**src/rtl/ifill_responder.sv**
```systemverilog
// ifill_responder: queues icache misses, fetches lines beat by beat, returns L2 fills.
// Optional: define IFILL_PERF_CNT_EN to add perf_fill_cnt / perf_merge_cnt outputs.
module ifill_responder #(
  parameter  int SET_CNT    = 1024,
  parameter  int CACHE_LINE = 512,
  parameter  int ADDR_SZ    = 32,
  parameter  int BEAT_W     = 64,
  parameter  int REQ_DEPTH  = 4,
  localparam int IDX_W      = $clog2(SET_CNT),
  localparam int OFF_W      = $clog2(CACHE_LINE),
  localparam int TAG_W      = ADDR_SZ - IDX_W - OFF_W,
  localparam int BEATS      = CACHE_LINE / BEAT_W,
  localparam int BIDX_W     = $clog2(BEATS)
) (
  input  logic                  clk,
  input  logic                  rst,
  input  logic                  ic_req_valid,
  output logic                  ic_req_ready,
  input  logic [TAG_W-1:0]      ic_req_tag,
  input  logic [IDX_W-1:0]      ic_req_index,
  output logic                  mem_rd_valid,
  input  logic                  mem_rd_ready,
  output logic [ADDR_SZ-1:0]    mem_rd_addr,
  input  logic                  mem_rsp_valid,
  input  logic [BEAT_W-1:0]     mem_rsp_data,
  output logic                  fill_valid,
  input  logic                  fill_ready,
  output logic [CACHE_LINE-1:0] fill_data,
  output logic [TAG_W-1:0]      fill_tag,
  output logic [IDX_W-1:0]      fill_index,
  output logic                  fill_is_l2_req,
  output logic [2:0]            fill_op,
  output logic                  busy
`ifdef IFILL_PERF_CNT_EN
  ,
  output logic [31:0]           perf_fill_cnt,
  output logic [31:0]           perf_merge_cnt
`endif
);

  localparam int PTR_W = $clog2(REQ_DEPTH);
  localparam int CNT_W = BIDX_W + 1;
  localparam logic [CNT_W-1:0] C_BEATS = CNT_W'(BEATS);
  localparam logic [PTR_W:0]   C_DEPTH = (PTR_W + 1)'(REQ_DEPTH);

  typedef enum logic [1:0] {
    S_IDLE,
    S_ISSUE,
    S_COLLECT,
    S_RETURN
  } state_t;

  state_t r_state;
  state_t w_state_nx;

  logic [TAG_W-1:0]      r_q_tag [REQ_DEPTH];
  logic [IDX_W-1:0]      r_q_idx [REQ_DEPTH];
  logic [PTR_W-1:0]      r_head;
  logic [PTR_W-1:0]      r_tail;
  logic [PTR_W:0]        r_cnt;
  logic [TAG_W-1:0]      r_tag;
  logic [IDX_W-1:0]      r_idx;
  logic [CNT_W-1:0]      r_iss_cnt;
  logic [CNT_W-1:0]      r_rsp_cnt;
  logic [CACHE_LINE-1:0] r_line;

  logic                 w_full;
  logic                 w_empty;
  logic                 w_acc;
  logic                 w_pop;
  logic                 w_push;
  logic                 w_merge;
  logic                 w_inf_hit;
  logic [REQ_DEPTH-1:0] w_hit;
  logic                 w_iss;
  logic                 w_rsp;
  logic                 w_fill_hs;
  logic [CNT_W-1:0]     w_iss_nx;
  logic [CNT_W-1:0]     w_rsp_nx;

  assign w_full       = r_cnt == C_DEPTH;
  assign w_empty      = r_cnt == '0;
  assign ic_req_ready = !w_full;
  assign w_acc        = ic_req_valid && !w_full;
  assign w_pop        = (r_state == S_IDLE) && !w_empty;
  assign busy         = !w_empty || (r_state != S_IDLE);

  // Duplicate detection against live queue entries, skipping the head being popped.
  always_comb begin
    w_hit = '0;
    for (int i = 0; i < REQ_DEPTH; i++) begin
      w_hit[i] = ({1'b0, (PTR_W'(i) - r_head)} < r_cnt)
              && !(w_pop && (PTR_W'(i) == r_head))
              && (r_q_tag[i] == ic_req_tag)
              && (r_q_idx[i] == ic_req_index);
    end
  end

  // The popped head becomes the in-flight line this cycle, so it stands in for it.
  always_comb begin
    if (w_pop) begin
      w_inf_hit = (r_q_tag[r_head] == ic_req_tag)
               && (r_q_idx[r_head] == ic_req_index);
    end else begin
      w_inf_hit = (r_state != S_IDLE)
               && (r_tag == ic_req_tag)
               && (r_idx == ic_req_index);
    end
  end

  assign w_merge   = (|w_hit) || w_inf_hit;
  assign w_push    = w_acc && !w_merge;
  assign w_iss     = (r_state == S_ISSUE) && mem_rd_ready;
  assign w_rsp     = ((r_state == S_ISSUE) || (r_state == S_COLLECT))
                  && mem_rsp_valid && (r_rsp_cnt != C_BEATS);
  assign w_iss_nx  = r_iss_cnt + CNT_W'(w_iss);
  assign w_rsp_nx  = r_rsp_cnt + CNT_W'(w_rsp);
  assign w_fill_hs = fill_valid && fill_ready;

  // Miss queue: circular buffer with head/tail pointers and occupancy count.
  always_ff @(posedge clk or negedge rst) begin
    if (!rst) begin
      r_head <= '0;
      r_tail <= '0;
      r_cnt  <= '0;
      for (int i = 0; i < REQ_DEPTH; i++) begin
        r_q_tag[i] <= '0;
        r_q_idx[i] <= '0;
      end
    end else begin
      if (w_push) begin
        r_q_tag[r_tail] <= ic_req_tag;
        r_q_idx[r_tail] <= ic_req_index;
        r_tail          <= r_tail + 1'b1;
      end
      if (w_pop) begin
        r_head <= r_head + 1'b1;
      end
      case ({w_push, w_pop})
        2'b10:   r_cnt <= r_cnt + 1'b1;
        2'b01:   r_cnt <= r_cnt - 1'b1;
        default: r_cnt <= r_cnt;
      endcase
    end
  end

  // FSM state register.
  always_ff @(posedge clk or negedge rst) begin
    if (!rst) begin
      r_state <= S_IDLE;
    end else begin
      r_state <= w_state_nx;
    end
  end

  // FSM next state and handshake outputs.
  always_comb begin
    w_state_nx   = r_state;
    mem_rd_valid = 1'b0;
    fill_valid   = 1'b0;
    unique case (r_state)
      S_IDLE: begin
        if (!w_empty) w_state_nx = S_ISSUE;
      end
      S_ISSUE, S_COLLECT: begin
        mem_rd_valid = r_state == S_ISSUE;
        if ((w_iss_nx == C_BEATS) && (w_rsp_nx == C_BEATS)) begin
          w_state_nx = S_RETURN;
        end else if (w_iss_nx == C_BEATS) begin
          w_state_nx = S_COLLECT;
        end
      end
      S_RETURN: begin
        fill_valid = 1'b1;
        if (fill_ready) w_state_nx = S_IDLE;
      end
      default: w_state_nx = S_IDLE;
    endcase
  end

  // In-flight line: tag/index, beat counters and assembled data.
  always_ff @(posedge clk or negedge rst) begin
    if (!rst) begin
      r_tag     <= '0;
      r_idx     <= '0;
      r_iss_cnt <= '0;
      r_rsp_cnt <= '0;
      r_line    <= '0;
    end else if (w_pop) begin
      r_tag     <= r_q_tag[r_head];
      r_idx     <= r_q_idx[r_head];
      r_iss_cnt <= '0;
      r_rsp_cnt <= '0;
    end else begin
      r_iss_cnt <= w_iss_nx;
      r_rsp_cnt <= w_rsp_nx;
      if (w_rsp) begin
        r_line[r_rsp_cnt[BIDX_W-1:0]*BEAT_W +: BEAT_W] <= mem_rsp_data;
      end
    end
  end

  assign mem_rd_addr    = mem_rd_valid
                        ? {r_tag, r_idx, r_iss_cnt[BIDX_W-1:0],
                           {(OFF_W-BIDX_W){1'b0}}}
                        : '0;
  assign fill_data      = r_line;
  assign fill_tag       = r_tag;
  assign fill_index     = r_idx;
  assign fill_is_l2_req = fill_valid;
  assign fill_op        = fill_valid ? 3'b010 : 3'b000;

`ifdef IFILL_PERF_CNT_EN
  logic [31:0] r_perf_fill;
  logic [31:0] r_perf_merge;

  // Saturating counts of completed fills and merged duplicate requests.
  always_ff @(posedge clk or negedge rst) begin
    if (!rst) begin
      r_perf_fill  <= '0;
      r_perf_merge <= '0;
    end else begin
      if (w_fill_hs && (r_perf_fill != '1)) begin
        r_perf_fill <= r_perf_fill + 1'b1;
      end
      if (w_acc && w_merge && (r_perf_merge != '1)) begin
        r_perf_merge <= r_perf_merge + 1'b1;
      end
    end
  end

  assign perf_fill_cnt  = r_perf_fill;
  assign perf_merge_cnt = r_perf_merge;
`else
  logic w_unused;
  assign w_unused = w_fill_hs;
`endif

endmodule

```
**config.mk**
```make
export PLATFORM = ihp-sg13g2
export DESIGN_NAME = ifill_responder
export DESIGN_NICKNAME = d
export VERILOG_FILES = /design/src/rtl/ifill_responder.sv
export SDC_FILE = /design/constraint.sdc
export NUM_CORES = 1
export LEC_CHECK = 0
export ABC_CLOCK_PERIOD_IN_PS = 2800
export BUFFER_PORTS_ARGS = -buffer_cell sg13g2_buf_2
export CORE_ASPECT_RATIO = 0.7
export CORE_UTILIZATION = 46
export CTS_BUF_LIST = sg13g2_buf_2
export CTS_CLUSTER_SIZE = 7
export DETAILED_ROUTE_END_ITERATION = 8
export PLACE_DENSITY = 0.71
export SLEW_MARGIN = 20
export SYNTH_ARGS = -nofsm -noshare
export SYNTH_HDL_FRONTEND = slang
export SYNTH_SLANG_ARGS = --single-unit
```
**constraint.sdc**
```tcl
create_clock -name clk -period 2.8 [get_ports clk]
set_clock_uncertainty 0.15 [all_clocks]
set_input_delay 0.28 -clock clk [delete_from_list [all_inputs] [get_ports clk]]
set_output_delay 0.28 -clock clk [all_outputs]
set_load 0.01 [all_outputs]
```
* Word level (Yosys, flattened, before mapping) *
Index checks and enable logic that the tools add are counted.
W data, S select, Z words.

cells by class
  mux-type cells = 26
  eq/ne operators = 27
  $lt $le $gt $ge = 7
  add/subtract/negate cells = 11
  bitwise operators = 3
  shift-type cells = 2
  reduce and logical (&&, ||, !) cells = 46

operator list
  operator                     number
  $bwmux W512                  1
  $shift A64 B34 Y512 const A  1
  $shiftx A64 B34 Y512         1
  $eq A13 B13 Y1               6
  $eq A10 B10 Y1               6
  $bwmux W52                   1
  $bwmux W40                   1
  $mux W13                     3
  $neg A9 Y34                  1
  $mux W32                     1
  $mux W10                     3
  $logic_and A1 B1 Y1          27
  $bmux W13 S2                 1
  $demux W13 S2                1
  $bmux W10 S2                 1
  $demux W10 S2                1
  $lt A2 B3 Y1                 4
  $mux W2                      5
  $add A4 B1 Y4                2
  $eq A4 B4 Y1 const B         2
  $mux W4                      2
  $logic_not A1 Y1             7
  $eq A2 B2 Y1 const B         3
  $ge A3 B3 Y1 const B         2
  26 further kinds             39

word-level totals
  bits in registers = 644
  bits of input ports = 93
  output and inout port bits = 575
  logic and storage cells = 139

* Logic depth before layout (Yosys ltp) *
Gate-level depths: netlist of run 1.

  depth in word-level cells = 14
  mapped depth = 14
  depth with buffers taken out = 8

* Worst setup path before layout of run 1 *
OpenSTA, ideal clock, no wires.

  path kind = flip-flop to flip-flop
  start = register r_head[0]
  end = register r_q_idx[36] (netlist bit)
  path buffers = 5
  required time = 2.528 ns
  library setup time = 0.122 ns
  clock period less this slack = 1.939 ns
  path slack = 0.861 ns
  data arrival time = 1.667 ns
  cell stages (with the launch flop) = 14
  path through = dfrbpq_1 > buf_16 > buf_16 > mux4_1 > xnor2_1 > nand4_1 > nor4_2 > nand4_1 > nand3_1 > buf_8 > or3_2 > buf_8 > buf_16 > mux2_1

between the ends
  longest elaborated chain between the ends = 10
  elaborated cells on any way between the ends = 47
  classes of those cells = add/sub: 4; order compare: 4; eq/ne: 5; mux: 7; bitwise: 1; reduce/logical: 26

ends and longest elaborated chain
  element                                                               RTL line  RTL
  start, declared                                                       58        logic [PTR_W-1:0] r_head;
  start signal, assigned                                                137       r_head <= r_head + 1'b1;
  parallel branches: the longest is 7 deep, another holds $lt A2 B3 Y1  n/a
  $logic_or A1 B1 Y1 *                                                  111       assign w_merge = (|w_hit) || w_inf_hit;
  $logic_not A1 Y1 *                                                    112       assign w_push = w_acc && !w_merge;
  $logic_and A1 B1 Y1 *                                                 112
  end signal, assigned by index                                         133       r_q_idx[r_tail] <= ic_req_index;
  end, declared                                                         57        logic [IDX_W-1:0] r_q_idx [REQ_DEPTH];

Mark *: on every way between the ends. The select of a mux whose other input is x is not followed.
A chain may end at the register's enable or synchronous reset.

* Worst setup path in the final report of run 1 *
  start = register r_head[0]
  end = register r_q_idx[29] (netlist bit)

The elaborated chain is that of the path after synthesis.

==> results of run 1 <==
[path summary, 6_finish.rpt]
kind,slack (ns),cells after the start,endpoint
setup / recovery,0.14,11,r_q_idx[29]
hold / removal,0.11,3,r_q_tag[34]
setup reg to reg,0.14,11,r_q_idx[29]
hold reg to reg,0.17,1,fill_data[69]
max in group asynchronous,1.30,6,fill_data[162]
min in group asynchronous,0.30,3,r_q_tag[14]
[worst reg2reg max path, stage delays in order, from the launching register on]
cell and delay, ns:
dfrbpq_1 0.31, buf_2 0.26, buf_1 0.15, mux4_1 0.17, xnor2_1 0.09, nand4_1 0.16, nor4_2 0.20, nand4_1 0.24
nand4_1 0.16, nand2b_2 0.21, buf_2 0.22, mux2_1 0.19
[stage by stage]
| step | worst slack, ns | power, W |
|---|---|---|
| 4_1_cts | 0.02571 | 0.03545 |
| 3_3_place_gp | 0.1732 | 0.03149 |
| 5_1_grt | 0.003938 | 0.03693 |
| 6_report | 0.1352 | 0.03556 |
| 2_1_floorplan | 0.8608 | 0.02616 |
| 3_5_place_dp | 0.02691 | 0.03166 |
[power by group]
| part | switching [W] | internal (W) |
|---|---|---|
| Clock | 0.00238 | 0.00149 |
| Combinational | 0.00507 | 0.00592 |
| Sequential | 0.00224 | 0.0185 |
[flip-flops by register name, summed over array words and instances (netlist names)]
register,count
fill_data,512
fill_tag,13
r_state,2
r_rsp_cnt,4
fill_index,10
r_q_tag,52
r_head,2
r_tail,2
r_cnt,3
r_iss_cnt,4
r_q_idx,40
[layout make-up]
class                   instances  area (um2)  area share
clock buffers                 201        1823     0.03043
multi-input cells             984       16260      0.2713
flip-flops and latches        644       31550      0.5264
clock inverters                64       375.6    0.006267
repair buffers               1030        9800      0.1635
inverters                      12       65.32    0.001090
tie cells                       8       58.06   0.0009688
[logic make-up after synthesis]
| family | Yosys count | synth area share |
|---|---|---|
| other cells | 1 | 0.0001452 |
| mux | 660 | 0.2476 |
| buf+inv | 208 | 0.04363 |
| flops | 644 | 0.6311 |
| simple gates | 150 | 0.02878 |
| compound gates | 22 | 0.004609 |
| xor+xnor | 152 | 0.04414 |
[metal layers]
metal	part of all wire	global-route usage	vias to the layer above
Metal1	-	-	9036
Metal2	0.51	0.2837	9436
Metal3	0.47	0.2069	375
Metal4	0.024	0.004210	6
Metal5	0.00076	0	-
[cell usage in the layout (no fill, tap or decap), types with 3 or more instances in the layout]
| master | netlist | final |
|---|---|---|
| buf_2 | 44 | 888 |
| dfrbpq_1 | 644 | 644 |
| mux2_1 | 640 | 640 |
| buf_1 | 128 | 227 |
| xnor2_1 | 124 | 124 |
| dlygate4sd3_1 | 0 | 105 |
| inv_1 | 12 | 63 |
| nand4_1 | 34 | 34 |
| and2_1 | 32 | 32 |
| xor2_1 | 28 | 28 |
| mux4_1 | 20 | 20 |
| nor2_1 | 19 | 19 |
| nand2_1 | 17 | 17 |
| nor4_1 | 12 | 12 |
| inv_2 | 0 | 12 |
| nand3_1 | 10 | 10 |
| o21ai_1 | 9 | 9 |
| tielo | 1 | 8 |
| a21oi_1 | 6 | 6 |
| buf_4 | 2 | 6 |
| nor2b_1 | 5 | 5 |
| buf_8 | 11 | 5 |
| nor3_1 | 4 | 4 |
| a221oi_1 | 4 | 4 |
| or3_1 | 3 | 3 |
[timing repair]
action                     4_1_cts  5_1_grt
hold endpoints to repair       630       22
setup endpoints to repair        0       78
setup buffers                    0        1
hold buffers                    93       12
gates resized for setup          0        5
==> impl_metrics.csv, run 1 <==
group,metric,value,unit
cells_and_area,diodes,0,
timing,tightestPinTransition,0.5996,ns
cells_and_area,syn2layout_area_growth,19.89,%
global_routing,grt.total_usage,0.1221,
logic_synthesis,synth_top_area_share,0.6311,
route,dr_wl_metal3,60.62,mm
timing,min_period,2.665,ns
logic_synthesis,yosysWarnings,1,
timing,timing.hold.ws,0.1084,ns
worst_setup_path,cp.arrival,3.02,ns
route,drt-initial-drc-count,1012,
worst_setup_path,crit_path_frequent_cell,"nand4_1",
floorplan,start_util,0.4666,
clocking,clockBufferDepth,4,
run_status,violations,"fanout limit",
floorplan,taps,0,
clocking,root_buffer,"buf_2",
logic_synthesis,syn_inst,1837,
worst_setup_path,crit_family,"simple AND/OR/NAND/NOR gates",
logic_synthesis,syn_area,49990,um2
logic_synthesis,synth.top_cells.by_count,"644 x dfrbpq_1, 640 x mux2_1, 128 x buf_1",
timing,fin_crit_sh,0.9517,
timing,fmax,375.3,MHz
logic_synthesis,yosys.area.top_type,"dfrbpq_1",
worst_setup_path,end_kind,"flop",
timing,relSlewSlack,0.7609,
route,drc,0,
power_and_ir_drop,ir_drop,8.309,mV
min_path,worstHoldStart,"ic_req_tag[8]",
worst_setup_path,start_kind,"flop",
clocking,htree_num_levels,5,
global_routing,grt_pass1_vias,20490,
timing,setup_tns,0,ns
route,wl_metal4,3.108,mm
worst_setup_path,r2r_start,"r_head[0]",
floorplan,die_h,310.8,um
clocking,clock_latency,0.66,ns
cells_and_area,post-route-util,0.5594,
place,place.gp.congestion,0.5123,
logic_synthesis,synth.most_common_cell,"dfrbpq_1",
route,wl_per_cell,44.17,um
cells_and_area,nets,2962,
global_routing,grt_overflow,0,
global_routing,antenna_found_initial,1,
clocking,cts.clk_slew.worst_paths,0.07,ns
place,dp.cells,2572,
route,routed_wl,130.0,mm
worst_setup_path,crit_fanout,8,
global_routing,grt_max_degree,17,
logic_synthesis,synth_ff_type,"dfrbpq_1",
clocking,cts_buffers,189,
cells_and_area,nFillCells,5323,
logic_synthesis,ys_ff_latch,644,
worst_setup_path,startpoint,"r_head[0]",
worst_setup_path,required,3.16,ns
route,vias_per_cell,6.406,
cells_and_area,drive_gt1_frac,0.3123,
clocking,cts_sinks,644,
place,port_buffers,659,
job,drv_cap,0,
power_and_ir_drop,leakage,3409,nW
global_routing,grt_pass1_wl,184.2,mm
route,first_pass_iters,4,
route,postRouteAntennaNets,0,
cells_and_area,final_area,59930,um2
min_path,hold_class,"in2reg",
clocking,cts_tree,"built",
route,wl_metal2,66.17,mm
worst_setup_path,critical_path_class,"reg2reg",
power_and_ir_drop,power.density,593.4,nW/um2
logic_synthesis,ys_types,34,
timing,rsz0062_at_grt,"no",
floorplan,dieArea,133300,um2
timing,drv_fanout,1,
cells_and_area,final_cells,2943,
timing,finalMaxSlewViolations,0,
logic_synthesis,yosys-top-cells-area,"dfrbpq_1 63%, mux2_1 23%, xnor2_1 3.6%, buf_1 1.9%, mux4_1 1.5%",
worst_setup_path,crit_slowest_cell,"dfrbpq_1",
worst_setup_path,path_cells,"buf_2, buf_1, mux4_1, xnor2_1, nand4_1, nor4_2, nand4_1, nand4_1, nand2b_2, buf_2, mux2_1",
timing,finalHoldViolCount,0,
logic_synthesis,synth_area_per_cell,27.21,um2
logic_synthesis,yosysSeqAreaShare,0.6311,
route,dr_total_vias,18850,
floorplan,coreArea,107100,um2
worst_setup_path,crit_buf_inv,3,
place,dp_hpwl,101.9,mm
worst_setup_path,max_stage_delay,0.31,ns
run_status,outcome,"complete, but fails checks",
timing,setup_viol,0,
floorplan,io_pins,668,
floorplan,rows,72,
place,placed_area,55990,um2
floorplan,dieWidth,429,um
Power figures use the tool's default switching activity.
==> run 2, diff against run 1 <==
--- a/config.mk
+++ b/config.mk
@@ -8,11 +8,10 @@
 export ABC_CLOCK_PERIOD_IN_PS = 2800
 export BUFFER_PORTS_ARGS = -buffer_cell sg13g2_buf_2
 export CORE_ASPECT_RATIO = 0.7
-export CORE_UTILIZATION = 46
+export CORE_UTILIZATION = 40
 export CTS_BUF_LIST = sg13g2_buf_2
 export CTS_CLUSTER_SIZE = 7
 export DETAILED_ROUTE_END_ITERATION = 8
-export PLACE_DENSITY = 0.71
 export SLEW_MARGIN = 20
 export SYNTH_ARGS = -nofsm -noshare
 export SYNTH_HDL_FRONTEND = slang
==> constraint.sdc (replaced) <==
create_clock -name clk -period 2.8 [get_ports clk]
set_clock_uncertainty 0.15 [all_clocks]
set_input_delay 0.56 -clock clk [delete_from_list [all_inputs] [get_ports clk]]
set_output_delay 0.56 -clock clk [all_outputs]
set_load 0.01 [all_outputs]
==> run 2 against run 1 <==
Compared with the run above: the run still ends with fanout limit unresolved; clock power hardly changed; die area up 13%; utilization shrank 7.1 points; sequential power about the same; non-clock buffer count is 9 higher; worst hold slack lost 0.0050 ns; via count shrank 0.58%; sequential share of layout area decreased by 0.080 points; flip-flop and latch count stayed put.
==> impl_metrics.csv, run 2 (same netlist as run 1, synthesis figures left out) <==
group,metric,value,unit
run_status,outcome,"complete, but fails checks",
run_status,violations,"fanout limit",
worst_setup_path,regToRegSetupSlack,0.21,ns
timing,min_period,2.587,ns
clocking,cts.clk_slew.worst_paths,0.06,ns
power_and_ir_drop,ir_drop,7.242,mV
worst_setup_path,required,3.23,ns
clocking,clock_latency,0.71,ns
floorplan,io_pins,668,
worst_setup_path,start_kind,"flop",
global_routing,grt_overflow,0,
job,drv_cap,0,
worst_setup_path,crit_buf_inv,4,
route,dr_wl_metal3,63.14,mm
route,drc,0,
timing,finalHoldViolCount,0,
timing,finalMaxSlewViolations,0,
worst_setup_path,crit_fanout,8,
cells_and_area,final_common_cell,"buf_2",
cells_and_area,nets,2974,
worst_setup_path,rr_worst_depth,12,
global_routing,grt_pass1_wl,186.4,mm
cells_and_area,largest_reg_flops,512,
cells_and_area,final_cells,2959,
place,dp_hpwl,105.1,mm
timing,tightestPinTransition,0.3921,ns
timing,fmax,386.5,MHz
global_routing,antenna_found_initial,2,
route,vias_per_cell,6.335,
min_path,hold_depth,3,
clocking,cts_tree,"built",
timing,drv_fanout,1,
min_path,holdPathEnd,"r_q_tag[8]",
clocking,root_buffer,"buf_2",
cells_and_area,final-seq-area,31550,um2
route,postRouteAntennaNets,0,
cells_and_area,multi_input_area,16250,um2
cells_and_area,syn2layout_area_growth,20.09,%
route,wl_per_cell,44.90,um
floorplan,dieArea,151300,um2
clocking,clockBufferDepth,4,
cells_and_area,drive_gt1_frac,0.3204,
place,place.gp.congestion,0.5092,
route,dr_total_vias,18740,
timing,fin_crit_sh,0.9240,
timing,rsz0062_at_grt,"no",
timing,setup_viol,0,
floorplan,start_util,0.4070,
worst_setup_path,r2r_end,"r_q_tag[13]",
route,wl_metal2,67.09,mm
worst_setup_path,end_kind,"flop",
route,first_pass_iters,5,
global_routing,grt_pass1_vias,20490,
worst_setup_path,cp.arrival,3.01,ns
place,dp.cells,2600,
floorplan,rows,77,
clocking,htree_num_levels,5,
clocking,cts_sinks,644,
clocking,cts_buffers,192,
cells_and_area,final_cell_mix,"912 x buf_2, 641 x dfrbpq_1, 640 x mux2_1, 224 x buf_1, 124 x xnor2_1",
route,wl_metal4,2.552,mm
worst_setup_path,max_stage_delay,0.28,ns
floorplan,coreArea,122800,um2
timing,setup_tns,0,ns
global_routing,grt_max_degree,17,
global_routing,grt.total_usage,0.1102,
power_and_ir_drop,power.density,594.9,nW/um2
min_path,worstHoldStart,"ic_req_tag[8]",
route,highest_layer,"Metal5",
timing,setup_slack,0.2128,ns
floorplan,taps,0,
worst_setup_path,r2r_start,"r_head[1]",
cells_and_area,nFillCells,6612,
route,routed_wl,132.8,mm
route,drt-initial-drc-count,929,
worst_setup_path,crit_family,"simple AND/OR/NAND/NOR gates",
cells_and_area,post-route-util,0.4888,
min_path,hold_class,"in2reg",
floorplan,die_h,330.8,um
cells_and_area,diodes,0,
floorplan,dieWidth,457.5,um
worst_setup_path,crit_slowest_cell,"dfrbpq_2",
power_and_ir_drop,leakage,4371,nW
worst_setup_path,path_cells,"buf_2, buf_1, mux4_1, xnor2_1, nand4_1, nor4_2, nand4_1, buf_1, nand3_1, or3_2, buf_2, mux2_1",
place,port_buffers,659,
timing,timing.hold.ws,0.1034,ns
timing,relSlewSlack,0.8436,
worst_setup_path,critical_path_class,"reg2reg",
place,dp_worst_setup_slack,0.01002,ns
run 2: cell count changes in the layout (fill, tap and decap cells not counted), sizes merged:
cell / previous run / this run
buf: 1126 / 1159
dlygate4sd3: 105 / 87
inv: 76 / 77
run 2: routing by layer:
layer / GRT usage / up-vias
Metal4: 0.002394 / 10
Metal3: 0.1906 / 279
Metal1: - / 9047
Metal2: 0.2533 / 9408
Metal5: 0 / -
run 2: layout make-up:
class / count / area share
inverter: 12 / 0.001088
clock buffer: 207 / 0.03128
clock inverter: 65 / 0.006075
sequential: 644 / 0.5256
multi-input combinational: 984 / 0.2707
tie: 8 / 0.0009672
timing repair buffer: 1039 / 0.1642
run 2: timing repair:
action,4_1_cts,5_1_grt
setup buffers,0,0
setup endpoints to repair,13,62
gates resized for setup,4,7
cloned,0,0
hold buffers,81,6
endpoints found under the hold margin,545,10
run 2: through the flow:
stage	total power (W)	cell area (um2)
finish	0.03571	60030
detailed placement	0.03187	56340
global placement	0.03175	56340
CTS	0.03570	59910
global route	0.03717	60030
floorplan	0.02616	50040
run 2: worst max path at each step:
stage / start / endpoint / slack, ns / depth (start not counted)
after floorplan: ic_req_tag[0] / r_q_idx[36] / 0.62 / 14
after global placement: ic_req_index[9] / r_q_idx[2] / 0.09 / 10
after detailed placement: ic_req_index[9] / r_q_idx[2] / 0.01 / 10
after CTS: r_head[0] / r_q_tag[2] / 0.04 / 10
after global routing: r_state[0] / mem_rd_addr[6] / 0.02 / 6
final: r_head[1] / r_q_tag[13] / 0.21 / 12
run 2: power breakdown:
part           switching [W]  internal (W)
sequential           0.00228        0.0185
combinational        0.00508       0.00598
clock                0.00237       0.00153
total                0.00974        0.0260
run 2: worst min-delay path, stage by stage:
cell and delay (ns):
buf_2 0.12, buf_1 0.12, mux2_1 0.12
==> run 3, diff against run 2 <==
--- a/config.mk
+++ b/config.mk
@@ -7,11 +7,11 @@
 export LEC_CHECK = 0
 export ABC_CLOCK_PERIOD_IN_PS = 2800
 export BUFFER_PORTS_ARGS = -buffer_cell sg13g2_buf_2
-export CORE_ASPECT_RATIO = 0.7
 export CORE_UTILIZATION = 40
 export CTS_BUF_LIST = sg13g2_buf_2
 export CTS_CLUSTER_SIZE = 7
 export DETAILED_ROUTE_END_ITERATION = 8
+export RECOVER_POWER = 100
 export SLEW_MARGIN = 20
 export SYNTH_ARGS = -nofsm -noshare
 export SYNTH_HDL_FRONTEND = slang
==> run 3 against run 2 <==
Compared with the run above: non-clock buffer count fell by 10; first-iteration DRC count rose by 9.3%; wire length fell by 3.1%; the run still ends with fanout limit unresolved; count of clock-buffer cells in the layout rose by 2; largest power group unchanged; via count fell by 0.97%; cell count rose by 0.24%; maximum frequency fell by 4.6%; sequential share of layout area rose by 1.1 points.
==> impl_metrics.csv, run 3 (same netlist as run 1, synthesis figures left out) <==
group,metric,value,unit
cells_and_area,final_cells,2966,
route,drt-initial-drc-count,1015,
global_routing,grt_max_degree,17,
worst_setup_path,crit_path_frequent_cell,"nand4_1",
cells_and_area,nFillCells,7085,
route,first_pass_iters,5,
timing,setup_slack,0.08788,ns
cells_and_area,multi_input_area,16240,um2
place,dp_worst_setup_slack,0.1881,ns
worst_setup_path,end_kind,"flop",
place,place.gp.congestion,0.5637,
clocking,cts_sinks,644,
route,postRouteAntennaNets,0,
worst_setup_path,path_cells,"buf_2, mux4_1, xnor2_1, nand4_1, nor4_2, nand4_1, nand3_1, buf_1, or3_1, buf_8, mux2_1",
clocking,clockBufferDepth,4,
worst_setup_path,cp.arrival,3.14,ns
power_and_ir_drop,ir_drop,7.666,mV
place,dp.cells,2587,
worst_setup_path,crit_buf_inv,3,
cells_and_area,drive_gt1_frac,0.1129,
min_path,hold_class,"in2reg",
floorplan,die_h,388.5,um
place,dp_hpwl,101.3,mm
cells_and_area,diodes,0,
run_status,outcome,"complete, but fails checks",
floorplan,coreArea,124000,um2
cells_and_area,final-seq-area,31550,um2
cells_and_area,nets,2971,
route,wl_metal2,65.70,mm
clocking,cts_buffers,199,
route,vias_per_cell,6.259,
worst_setup_path,crit_slowest_cell,"dfrbpq_1",
clocking,clock_latency,0.74,ns
timing,setup_viol,0,
route,dr_total_vias,18560,
floorplan,rows,93,
route,dr_wl_metal3,60.45,mm
clocking,root_buffer,"buf_2",
global_routing,antenna_found_initial,2,
worst_setup_path,start_kind,"flop",
cells_and_area,final_common_cell,"buf_1",
floorplan,io_pins,668,
route,drc,0,
timing,tightestPinTransition,0.4425,ns
worst_setup_path,crit_family,"simple AND/OR/NAND/NOR gates",
worst_setup_path,critical_path_class,"reg2reg",
cells_and_area,post-route-util,0.4745,
cells_and_area,final_cell_mix,"829 x buf_1, 643 x dfrbpq_1, 640 x mux2_1, 313 x buf_2, 124 x xnor2_1",
route,wl_metal4,2.545,mm
timing,drv_fanout,1,
timing,rsz0062_at_grt,"no",
timing,min_period,2.712,ns
global_routing,grt_pass1_vias,20080,
timing,relSlewSlack,0.8235,
floorplan,dieWidth,388.5,um
cells_and_area,syn2layout_area_growth,17.72,%
clocking,cts.clk_slew.worst_paths,0.06,ns
run_status,violations,"fanout limit",
timing,fmax,368.7,MHz
timing,setup_tns,0,ns
global_routing,grt.total_usage,0.1077,
floorplan,dieArea,150900,um2
worst_setup_path,max_stage_delay,0.36,ns
clocking,cts_tree,"built",
route,routed_wl,128.7,mm
global_routing,grt_pass1_wl,181.6,mm
timing,finalHoldViolCount,0,
place,port_buffers,659,
job,drv_cap,0,
timing,finalMaxSlewViolations,0,
power_and_ir_drop,leakage,4419,nW
timing,fin_crit_sh,0.9686,
clocking,htree_num_levels,5,
power_and_ir_drop,power.density,588.5,nW/um2
place,placed_area,56280,um2
worst_setup_path,crit_fanout,8,
global_routing,grt_overflow,0,
cells_and_area,final_area,58850,um2
floorplan,start_util,0.4030,
route,wl_per_cell,43.40,um
worst_setup_path,required,3.23,ns
floorplan,taps,0,
cells_and_area,largest_reg_flops,512,
-- run 3: final timing paths --
path,startpoint,end,slack [ns],cells past startpoint
max in group asynchronous,rst,fill_data[10],1.14,6
setup / recovery,r_head[0],r_q_idx[19],0.09,11
hold reg to reg,r_tail[1],r_tail[1],0.16,1
setup reg to reg,r_head[0],r_q_idx[19],0.09,11
hold / removal,ic_req_tag[1],r_q_tag[14],0.13,3
min in group asynchronous,rst,r_q_tag[23],0.33,2
-- run 3: area by class of cell --
class / instances / share of cell area
multi-input combinational: 984 / 0.2760
clock inverter: 80 / 0.007801
sequential: 644 / 0.5362
clock buffer: 209 / 0.03222
tie: 8 / 0.0009866
timing repair buffer: 1029 / 0.1457
inverter: 12 / 0.001110
-- run 3: per-stage QoR --
stage | power [W] | hold slack, ns
6_report | 0.03463 | 0.1339
5_1_grt | 0.03613 | 0.02482
4_1_cts | 0.03557 | 0.01973
3_5_place_dp | 0.03166 | 0.1403
3_3_place_gp | 0.03149 | 0.1383
2_1_floorplan | 0.02616 | 0.1195
-- run 3: repair_timing --
action | in CTS | in global routing
cloned | 0 | 0
setup endpoints to repair | 20 | 8
hold endpoints to repair | 560 | 8
setup buffers | 1 | 2
hold buffers | 85 | 3
resized for setup | 2 | 1
-- run 3: report_power, final --
part,switching (W),internal [W]
registers,0.00211,0.0185
clock network,0.00239,0.00156
logic,0.00493,0.00517
-- run 3: metal layers --
layer,part of all wire,GRT usage,vias to the layer above
Metal4,0.020,0.0006646,4
Metal5,0.00022,0,-
Metal3,0.47,0.1816,304
Metal1,-,-,9041
Metal2,0.51,0.2547,9214
-- run 3: worst min-delay path: stages --
cell	delay (ns)
buf_2	0.13
buf_1	0.15
mux2_1	0.13
